$ cat config.mk
export PLATFORM = ihp-sg13g2
export DESIGN_NAME = btn_debounce_pulse
export DESIGN_NICKNAME = d
export VERILOG_FILES = /design/src/rtl/btn_pkg.sv /design/src/rtl/sync_2ff.sv /design/src/rtl/btn_debounce_pulse.sv
export SDC_FILE = /design/constraint.sdc
export NUM_CORES = 1
export LEC_CHECK = 0
export ABC_AREA = 1
export BUFFER_PORTS_ARGS = -buffer_cell sg13g2_buf_2
export CAP_MARGIN = 20
export CORE_MARGIN = 24
export CORE_UTILIZATION = 64
export CTS_BUF_LIST = sg13g2_buf_4
export DETAILED_ROUTE_END_ITERATION = 7
export PLACE_DENSITY = 0.88
export SYNTH_ARGS = -nofsm -noshare
export SYNTH_HDL_FRONTEND = slang
export SYNTH_SLANG_ARGS = --single-unit
$ cat constraint.sdc
create_clock -name clk -period 2.5 [get_ports clk]
set_clock_uncertainty 0.15 [all_clocks]
set_input_delay 0.375 -clock clk [delete_from_list [all_inputs] [get_ports clk]]
set_output_delay 0.375 -clock clk [all_outputs]
set_load 0.02 [all_outputs]
$ cat src/rtl/btn_pkg.sv
// btn_pkg: shared state encoding and default sizing for the button debouncer
package btn_pkg;
  typedef enum logic [1:0] {
    IDLE_LOW  = 2'd0,
    WAIT_HIGH = 2'd1,
    IDLE_HIGH = 2'd2,
    WAIT_LOW  = 2'd3
  } state_t;
  localparam int STABLE_CYCLES_DEF = 4;
  localparam int CNT_W_DEF         = 20;
  localparam int PRESS_W_DEF       = 8;
endpackage

$ cat src/rtl/sync_2ff.sv
// sync_2ff: two-flop synchroniser for an asynchronous single-bit input
module sync_2ff (
  input  logic clk,
  input  logic rst,
  input  logic i_d,
  output logic o_q
);
  logic r_s1, r_s2;
  always_ff @(posedge clk or posedge rst) begin
    if (rst) begin
      r_s1 <= 1'b0;
      r_s2 <= 1'b0;
    end else begin
      r_s1 <= i_d;
      r_s2 <= r_s1;
    end
  end
  assign o_q = r_s2;
endmodule

$ cat src/rtl/btn_debounce_pulse.sv
// btn_debounce_pulse: synchronise, debounce and edge-pulse a raw button, counting accepted presses
module btn_debounce_pulse
  import btn_pkg::*;
#(
  parameter int STABLE_CYCLES = STABLE_CYCLES_DEF,
  parameter int CNT_W         = CNT_W_DEF,
  parameter int PRESS_W       = PRESS_W_DEF
) (
  input  logic               clk,
  input  logic               reset,
  input  logic               btn_in,
  input  logic               en,
  output logic               btn_level,
  output logic               rise_pulse,
  output logic               fall_pulse,
  output logic               busy,
  output logic [PRESS_W-1:0] press_count
);
  localparam logic [CNT_W-1:0] STABLE = CNT_W'(STABLE_CYCLES);
  logic               w_s2;
  state_t             r_state, w_state_nxt;
  logic [CNT_W-1:0]   r_cnt, w_cnt_nxt;
  logic               w_rise, w_fall;
  logic               r_level, r_rise, r_fall, r_busy;
  logic [PRESS_W-1:0] r_press;
  sync_2ff u_sync (
    .clk (clk),
    .rst (reset),
    .i_d (btn_in),
    .o_q (w_s2)
  );
  always_comb begin
    w_state_nxt = r_state;
    w_cnt_nxt   = r_cnt;
    w_rise      = 1'b0;
    w_fall      = 1'b0;
    if (en) begin
      case (r_state)
        IDLE_LOW: if (w_s2) begin
          w_state_nxt = WAIT_HIGH;
          w_cnt_nxt   = CNT_W'(1);
        end
        WAIT_HIGH: if (!w_s2) begin
          w_state_nxt = IDLE_LOW;
          w_cnt_nxt   = '0;
        end else if (r_cnt == STABLE) begin
          w_state_nxt = IDLE_HIGH;
          w_cnt_nxt   = '0;
          w_rise      = 1'b1;
        end else begin
          w_cnt_nxt   = r_cnt + CNT_W'(1);
        end
        IDLE_HIGH: if (!w_s2) begin
          w_state_nxt = WAIT_LOW;
          w_cnt_nxt   = CNT_W'(1);
        end
        WAIT_LOW: if (w_s2) begin
          w_state_nxt = IDLE_HIGH;
          w_cnt_nxt   = '0;
        end else if (r_cnt == STABLE) begin
          w_state_nxt = IDLE_LOW;
          w_cnt_nxt   = '0;
          w_fall      = 1'b1;
        end else begin
          w_cnt_nxt   = r_cnt + CNT_W'(1);
        end
        default: w_state_nxt = IDLE_LOW;
      endcase
    end
  end
  // busy is registered from the next state so it tracks the WAIT states exactly
  always_ff @(posedge clk or posedge reset) begin
    if (reset) begin
      r_state <= IDLE_LOW;
      r_cnt   <= '0;
      r_level <= 1'b0;
      r_rise  <= 1'b0;
      r_fall  <= 1'b0;
      r_busy  <= 1'b0;
      r_press <= '0;
    end else begin
      r_state <= w_state_nxt;
      r_cnt   <= w_cnt_nxt;
      r_rise  <= w_rise;
      r_fall  <= w_fall;
      r_busy  <= (w_state_nxt == WAIT_HIGH) || (w_state_nxt == WAIT_LOW);
      if (w_rise) begin
        r_level <= 1'b1;
        r_press <= r_press + PRESS_W'(1);
      end
      if (w_fall) r_level <= 1'b0;
    end
  end
  assign btn_level   = r_level;
  assign rise_pulse  = r_rise;
  assign fall_pulse  = r_fall;
  assign busy        = r_busy;
  assign press_count = r_press;
endmodule
==> impl_metrics.json, run 1 <==
{
  "initial_core_util": 0.6708,
  "yosys_warnings": 1,
  "nWellTaps": 0,
  "syn_nets": 214,
  "hp-class": "register to register",
  "max_freq_mhz": 677.4,
  "finalWorstSetupSlack_ns": 1.024,
  "power_density_nw_per_um2": 303.9,
  "routabilityCongestion": 0.4733,
  "vias": 1406,
  "root_buffer": "buf_4",
  "worst_pin_slew_ns": 0.3461,
  "layout-drive-gt1-share": 0.1844,
  "cts_tree": "done",
  "status": "complete, no violations",
  "post-route-period-util": 0.5905,
  "diodes": 0,
  "arrival_ns": 1.42,
  "tns_ns": 0,
  "port_buffers": 15,
  "grt_max_degree": 9,
  "fin_crit_ns": 1.476,
  "ys_seq_elements": 35,
  "fill_cells": 217,
  "min_from": "u_sync.r_s1",
  "core_area_sq_um": 4834,
  "ios": 16,
  "grt_pass1_vias": 1476,
  "core.rowCount": 18,
  "end_kind": "register",
  "postCtsSetupBuffers": 0,
  "clock_path_buffers": 2,
  "cts_max_level": 3,
  "die_w_um": 119.2,
  "ant_nets": 0,
  "vias_per_cell": 5.762,
  "fp.dieH_um": 119.2,
  "cts_made_buffers": 9,
  "hold_violations": 0,
  "layout.nets": 245,
  "cp_max_fo": 8,
  "synth-seq-area-share": 0.5288,
  "dr.first_iter.drc_count": 78,
  "reg2reg_slack_ns": 1.02,
  "critPathLaunchType": "register",
  "drt_pass1_iterations": 4,
  "setup_viol_count_final": 0,
  "p_leak_nw": 97.46,
  "clk_latency_ns": 0.22,
  "required_ns": 2.45,
  "grt_usage": 0.05419,
  "grt_antenna_before_repair": 0,
  "maxCapViolCount": 0,
  "clock_sinks": 35,
  "grt_pass1_wl_um": 8445,
  "rsz0062_at_grt": "no",
  "remaining_drc_errors": 0,
  "drv_fanout": 0,
  "syn_area_sq_um": 3242,
  "synth.distinct_cells": 26,
  "rr_startpoint": "u_sync.o_q",
  "grt_overflow_total": 0,
  "vdd_drop_max_mv": 2.124,
  "cts_resized": 0,
  "cts.clk_slew.worst_paths_ns": 0.04,
  "wire_per_inst_um": 20.56,
  "area_delta_synth_final_pct": 10.13,
  "startpoint": "u_sync.o_q",
  "postSynthAreaPerCell_sq_um": 15.44,
  "syn-instance-count": 210,
  "place_ws_ns": 0.9530,
  "path_class": "register to register",
  "dp_hpwl_um": 3900,
  "drv_slew": 0,
  "dieArea_sq_um": 14200,
  "relSlewSlack": 0.8620,
  "hold_buffers": 0,
  "wirelength_um": 5016
}
[per-stage QoR]
stage | hold WS [ns] | power (W) | area, sq um | std cells | utilization
after CTS | 0.04809 | 0.001094 | 3571 | 244 | 0.7387
after global placement | 0.03668 | 0.0008245 | 3413 | 230 | 0.7061
after floorplan | 0.03358 | 0.0008110 | 3242 | 210 | -
after detailed placement | 0.03669 | 0.0008259 | 3413 | 230 | 0.7061
after global routing | 0.05091 | 0.001125 | 3571 | 244 | 0.7387
final | 0.04717 | 0.001085 | 3571 | 244 | 0.7387
[cells in the mapped netlist, drive strengths merged]
master   n  area share
nor3    11       0.035
o21ai   16       0.045
buf      2      0.0050
nor2    26       0.066
nand2b   4       0.011
and2     1      0.0028
dfrbpq  35        0.53
nand2   34       0.083
xor2     3       0.013
nand3b   1      0.0039
xnor2    5       0.022
a21oi    9       0.025
nor2b    1      0.0028
a22oi    1      0.0033
nand4    7       0.024
inv     34       0.065
nand3   13       0.036
nor4     7       0.027
[final cells by class]
class,instances,area (sq um),area share
Inverter,34,212.3,0.05945
Clock inverter,5,27.22,0.007622
Timing Repair Buffer,22,186.9,0.05234
Multi-Input combinational cell,139,1299,0.3638
Clock buffer,9,130.6,0.03659
Sequential cell,35,1715,0.4802
[critical path, cell delays in order, from the launching register on]
cell and delay (ns):
dfrbpq_1 0.19, nand2b_1 0.16, nand2_1 0.08, nand2_1 0.06
inv_1 0.07, nor2_2 0.07, inv_2 0.09, nand2_1 0.07
inv_1 0.06, nand2_1 0.07, nor2_1 0.13, o21ai_1 0.09
a21oi_1 0.07
[placed cells by master (no fill, tap or decap)]
master	n
xor2_1	3
nor2b_1	1
nand4_1	7
nor3_2	2
nor2_2	7
nor2_1	19
nor4_1	6
a22oi_1	1
xnor2_1	5
inv_2	2
and2_1	1
nand3b_1	1
inv_1	34
nand2_2	6
buf_1	7
buf_4	9
nand2_1	28
inv_8	1
nor3_1	9
buf_2	15
nand2b_1	4
nand3_1	13
nor4_2	1
dfrbpq_1	35
a21oi_1	9
o21ai_1	16
inv_4	2
[sequential cells by signal, indices dropped and copies added (netlist names)]
register / flops
r_state: 2
u_sync.o_q: 1
press_count: 8
rise_pulse: 1
u_sync.r_s1: 1
r_cnt: 20
btn_level: 1
fall_pulse: 1
[cell families (layout without fill, tap and decap cells)]
logic type,Yosys count,count (layout),synth area share
AND/OR/NAND/NOR,105,105,0.2916
AO/OA/AOI/OAI,26,26,0.07330
buffers and inverters,36,70,0.07051
XOR/XNOR,8,8,0.03581
flip-flops,35,35,0.5288
[metal layers]
metal,wire [um],track usage,vias up
Metal4,176,0,0
Metal3,2074,0.07882,26
Metal5,0,0,-
Metal2,2766,0.1460,596
Metal1,-,-,784
[where the power goes]
part | internal [W] | switching [W]
Clock | 0.000138 | 0.000130
Sequential | 0.000763 | 0.00000492
Combinational | 0.0000141 | 0.0000356
Total | 0.000914 | 0.000171
[final timing paths]
path | to | cells after the start
min in group asynchronous | r_cnt[7] | 3
worst min register to register | u_sync.o_q | 0
worst min-delay path | u_sync.o_q | 0
max in group asynchronous | btn_level | 4
worst max-delay path | r_cnt[8] | 12
worst max register to register | r_cnt[8] | 12
Power figures use the tool's default switching activity.
==> inputs of run 2 (changes only) <==
- CORE_UTILIZATION: 64 -> 54
- PLACE_DENSITY: 0.88 -> 0.79
- clock period: 2.5 -> 1.2 ns (I/O delays scaled with it)
==> run 2 against run 1 <==
  * The flow now finishes with violations (setup timing)
  * Die area grew 11%
  * Combinational power grew to 4.7 times the previous value
  * Fmax down 2.3%
  * Total power grew 120%
  * Utilization grew 11 points
  * Register-to-register slack worse by 1.3 ns
  * Final area is 31% higher
  * Clock power rose by 120%
  * Routed wire length up 63%
  * Hold slack worse by 0.0025 ns
  * First-iteration DRC count up 110%
  * Critical path depth fell by 4
  * Critical path type unchanged
  * Largest power group unchanged
  * Highest routed layer is now Metal5
==> impl_metrics.json, run 2 (synthesis gave the netlist of run 1 again) <==
{
  "status": "finished, violations left",
  "violations": "setup timing",
  "grt_usage": 0.06441,
  "power.switching_w": 0.0004326,
  "dpl_cell_area_sq_um": 4001,
  "critPathBufInv": 2,
  "internal_power_w": 0.001989,
  "grt_overflow_total": 0,
  "r2r-end": "press_count[6]",
  "layout.nets": 335,
  "cts_made_buffers": 9,
  "grt_pass1_wl_um": 11380,
  "rr_startpoint": "r_cnt[15]",
  "setup_viol_count_final": 33,
  "critPathTopFamily": "simple AND/OR/NAND/NOR gates",
  "relSlewSlack": 0.9097,
  "arrival_ns": 1.45,
  "max_freq_mhz": 661.5,
  "min_from": "u_sync.r_s1",
  "grt_antenna_before_repair": 0,
  "wire_per_inst_um": 24.48,
  "hold_depth": 0,
  "cts.clk_slew.worst_paths_ns": 0.04,
  "clock_sinks": 35,
  "core_area_sq_um": 5550,
  "reg2reg_slack_ns": -0.31,
  "whs_endpoint": "u_sync.o_q",
  "holdWs_ns": 0.04465,
  "crit_chain": "inv_2, nand4_1, nor4_2, nand3_1, nor2_2, nand2b_2, buf_8, o21ai_1",
  "regMostFlops": "r_cnt",
  "reg2reg_depth": 8,
  "routabilityCongestion": 0.4962,
  "grt_pass1_vias": 1864,
  "critPathLaunchType": "register",
  "swShare": 0.1786,
  "fp.dieH_um": 125.5,
  "fin_crit_ns": 1.512,
  "instances_no_fill": 335,
  "drv_fanout": 0,
  "area_delta_synth_final_pct": 44.60,
  "clkPwrFrac": 0.243,
  "clock_path_buffers": 2,
  "post-route-period-util": 1.260,
  "wirelength_um": 8200,
  "power.total_w": 0.002422,
  "root_buffer": "buf_4",
  "hp-class": "register to register",
  "layout_commonest_cell": "buf_1",
  "vias_per_cell": 6.081,
  "pwr-share-comb": 0.096,
  "cp_max_fo": 8,
  "dp_cells": 299,
  "dr.first_iter.drc_count": 165,
  "hold_violations": 0,
  "clk_latency_ns": 0.23,
  "end_kind": "register",
  "required_ns": 1.14,
  "cts_max_level": 3,
  "p_leak_nw": 95.95,
  "port_buffers": 15,
  "cp_slowest_cell": "nand3_1",
  "power.share.sequential": 0.661,
  "power_density_nw_per_um2": 516.6,
  "grt_max_degree": 9,
  "path_class": "register to register",
  "fin_area_sq_um": 4688,
  "initial_core_util": 0.5842,
  "dp_hpwl_um": 4844,
  "crit_path_max_incr_delay_ns": 0.20,
  "layout-drive-gt1-share": 0.3582,
  "rsz0062_at_grt": "yes",
  "cts_tree": "done",
  "diodes": 0,
  "final_cell_mix": "74 x buf_1, 25 x buf_2, 24 x inv_1, 24 x dfrbpq_1, 19 x nand2_1",
  "vdd_drop_max_mv": 5.315,
  "nWellTaps": 0,
  "worst_pin_slew_ns": 0.2265,
  "vias": 2037,
  "largest_reg_flops": 20,
  "core.rowCount": 19,
  "drv_slew": 0,
  "die_w_um": 125.5,
  "finalWorstSetupSlack_ns": -0.3116,
  "ios": 16,
  "remaining_drc_errors": 0,
  "dieArea_sq_um": 15750,
  "ant_nets": 0,
  "drt_pass1_iterations": 4,
  "maxCapViolCount": 0
}
-- run 2: changes by cell type in the layout (fill, tap and decap cells not counted), sizes merged --
cell / change
dlygate4sd3: +1
inv: +1
buf: +89
-- run 2: power by group through the flow --
stage	sequential (W)	clock, W	combinational, W
2_1_floorplan	0.00162	0	0.0000729
5_1_grt	0.00160	0.000650	0.000243
6_report	0.00160	0.000588	0.000233
3_3_place_gp	0.00162	0	0.000137
4_1_cts	0.00160	0.000576	0.000158
3_5_place_dp	0.00162	0	0.000142
-- run 2: how the worst max path moves through the flow --
stage / start / to / slack, ns / depth (start not counted)
after floorplan: r_cnt[18] / press_count[2] / -0.04 / 6
after global placement: r_cnt[7] / press_count[6] / -0.17 / 8
after detailed placement: r_cnt[7] / press_count[6] / -0.19 / 8
after CTS: r_cnt[8] / press_count[6] / -0.15 / 8
after global routing: r_cnt[1] / r_cnt[19] / -0.34 / 9
final: r_cnt[15] / press_count[6] / -0.31 / 8
-- run 2: through the flow --
stage	TNS [ns]	worst slack [ns]	utilization
2_1_floorplan	-0.1654	-0.03569	-
4_1_cts	-1.812	-0.1546	0.7957
6_report	-5.599	-0.3116	0.8447
3_3_place_gp	-1.268	-0.1698	0.7208
5_1_grt	-8.034	-0.3354	0.8447
3_5_place_dp	-1.836	-0.1916	0.7208
-- run 2: metal layers --
layer   global-route usage  wire, um
Metal3             0.08982      3090
Metal2              0.1769      4327
Metal5                   0         2
Metal4            0.001471       779
-- run 2: final cells by class --
class                      count  area [sq um]
multi-input combinational    139          1468
clock inverter                 6         32.66
inverter                      34         243.1
fill                         184         861.8
timing repair buffer         112          1080
sequential                    35          1735
clock buffer                   9         130.6
-- run 2: timing repair --
| item | 4_1_cts | 5_1_grt |
|---|---|---|
| setup endpoints to repair | 31 | 33 |
| hold buffers | 1 | 0 |
| setup buffers | 16 | 12 |
| gates resized for setup | 31 | 38 |
| endpoints found under the hold margin | 1 | 0 |
| cloned | 0 | 0 |
| pin swaps | 20 | 26 |
==> inputs of run 3 (changes only) <==
- BUFFER_PORTS_ARGS: -buffer_cell sg13g2_buf_2 -> -buffer_cell sg13g2_buf_4
==> run 3 against run 2 <==
  * The flow still finishes with violations (setup timing)
  * Sequential cell count unchanged
  * Utilization is 1.8 points higher
  * Count of clock-buffer cells in the layout unchanged
  * Via count increased by 0.93%
  * Final area rose by 2.1%
  * Global-route usage fell by 0.19 points
  * Clock power rose by 4.3%
  * Total power shrank 0.25%
  * Critical path depth is 1 higher
  * Routed wire length up 5.0%
  * Critical endpoint is now press_count[3]
  * Largest cell class unchanged
==> impl_metrics.json, run 3 (synthesis gave the netlist of run 1 again) <==
{
  "port_buffers": 15,
  "drt-metal2-wl_um": 4191,
  "remaining_drc_errors": 0,
  "diodes": 0,
  "critPathTopFamily": "simple AND/OR/NAND/NOR gates",
  "r2r-end": "press_count[3]",
  "layout_commonest_cell": "buf_1",
  "wirelength_um": 8613,
  "relSlewSlack": 0.8974,
  "largest_reg_flops": 20,
  "grt_usage": 0.06254,
  "cts_tree": "done",
  "fill_cells": 160,
  "internal_power_w": 0.001975,
  "clock_sinks": 35,
  "routabilityCongestion": 0.4898,
  "pwr-share-comb": 0.083,
  "dp_hpwl_um": 4517,
  "path_class": "register to register",
  "status": "finished, violations left",
  "required_ns": 1.14,
  "area_delta_synth_final_pct": 47.62,
  "crit_path_max_incr_delay_ns": 0.20,
  "dieArea_sq_um": 15750,
  "min_from": "en",
  "dr_wl_metal3_um": 3334,
  "hold_depth": 5,
  "finalWorstSetupSlack_ns": -0.2911,
  "critPathLaunchType": "register",
  "reg2reg_slack_ns": -0.29,
  "top_layer_used": "Metal5",
  "reg2reg_depth": 9,
  "grt_antenna_before_repair": 0,
  "cts.clk_slew.worst_paths_ns": 0.05,
  "vias_per_cell": 6.083,
  "arrival_ns": 1.43,
  "vdd_drop_max_mv": 30.88,
  "ios": 16,
  "drv_fanout": 0,
  "wl_metal4_um": 1050,
  "post-route-util": 0.8624,
  "dr.first_iter.drc_count": 192,
  "swShare": 0.1827,
  "initial_core_util": 0.5842,
  "whs_endpoint": "r_state[0]",
  "cp_slowest_cell": "dfrbpq_2",
  "grt_overflow_total": 0,
  "wire_per_inst_um": 25.48,
  "fp.dieH_um": 125.5,
  "drt_pass1_iterations": 4,
  "post-route-period-util": 1.243,
  "hp-class": "primary input to register",
  "power.switching_w": 0.0004414,
  "end_kind": "register",
  "setup_viol_count_final": 32,
  "cts_max_level": 3,
  "die_w_um": 125.5,
  "power.share.sequential": 0.663,
  "power_density_nw_per_um2": 504.8,
  "grt_max_degree": 9,
  "nWellTaps": 0,
  "clkPwrFrac": 0.254,
  "p_leak_nw": 94.53,
  "vias": 2056,
  "rr_startpoint": "r_cnt[2]",
  "clk_latency_ns": 0.23,
  "power.total_w": 0.002416,
  "critPathBufInv": 2,
  "maxCapViolCount": 0,
  "clock_path_buffers": 2,
  "cts_made_buffers": 9,
  "drv_slew": 0,
  "core_area_sq_um": 5550,
  "max_freq_mhz": 670.7,
  "crit_chain": "inv_4, nor2_2, nand3_1, nor4_2, nand3_1, nor2_2, nand2b_2, buf_1, o21ai_1",
  "regMostFlops": "r_cnt",
  "violations": "setup timing",
  "cp_max_fo": 3,
  "tns_ns": -4.791,
  "grt_pass1_wl_um": 11270,
  "final_cell_mix": "77 x buf_1, 27 x buf_4, 26 x inv_1",
  "layout.nets": 337,
  "ant_nets": 0,
  "hold_violations": 0,
  "rsz0062_at_grt": "yes",
  "core.rowCount": 19,
  "fin_crit_ns": 1.491,
  "worst_pin_slew_ns": 0.2573,
  "root_buffer": "buf_4",
  "grt_pass1_vias": 1881,
  "layout-drive-gt1-share": 0.3728
}
[run 3: stage by stage]
stage | area, sq um | worst slack [ns] | cells | hold slack (ns)
after CTS | 4534 | -0.1255 | 334 | 0.03684
final | 4786 | -0.2911 | 338 | 0.04955
after global routing | 4786 | -0.4031 | 338 | 0.04272
after global placement | 4077 | -0.1524 | 298 | 0.03413
after floorplan | 3291 | -0.03569 | 210 | 0.03358
after detailed placement | 4077 | -0.1714 | 298 | 0.03422
[run 3: worst max path at each step]
stage / cells after the start / startpoint / end / slack (ns)
2_1_floorplan: 6 / r_cnt[18] / press_count[2] / -0.04
3_3_place_gp: 8 / r_cnt[7] / press_count[6] / -0.15
3_5_place_dp: 9 / r_cnt[2] / press_count[6] / -0.17
4_1_cts: 10 / r_cnt[0] / r_cnt[17] / -0.13
5_1_grt: 9 / r_cnt[2] / press_count[3] / -0.40
6_report: 9 / r_cnt[2] / press_count[3] / -0.29
[run 3: worst min-delay path, delay by kind of cell]
family | cells | cell delay [ns]
compound gates | 1 | 0.04
simple gates | 2 | 0.08
buf+inv | 2 | 0.09
[run 3: area by class of cell]
type,instances,area (sq um),share of cell area
flip-flops and latches,35,1742,0.3639
multi-input cells,139,1490,0.3112
repair buffers,114,1138,0.2377
inverters,34,248.6,0.05193
clock buffers,9,130.6,0.02729
clock inverters,7,38.10,0.007961
[run 3: metal layers]
metal   vias to the layer above  track usage
Metal1                      969            -
Metal2                      949       0.1586
Metal5                        -            0
Metal4                        4     0.005886
Metal3                      134      0.09389
[run 3: power groups by stage]
stage / Clock, W / Combinational [W] / Sequential (W)
2_1_floorplan: 0 / 0.0000729 / 0.00162
3_3_place_gp: 0 / 0.000140 / 0.00162
3_5_place_dp: 0 / 0.000143 / 0.00162
4_1_cts: 0.000592 / 0.000154 / 0.00160
5_1_grt: 0.000683 / 0.000214 / 0.00160
6_report: 0.000613 / 0.000201 / 0.00160
[run 3: timing repair]
item	in CTS	in global routing
pin swaps	21	34
hold endpoints to repair	1	0
hold buffers	1	0
setup buffers	19	16
resized for setup	33	40
setup endpoints to repair	22	33
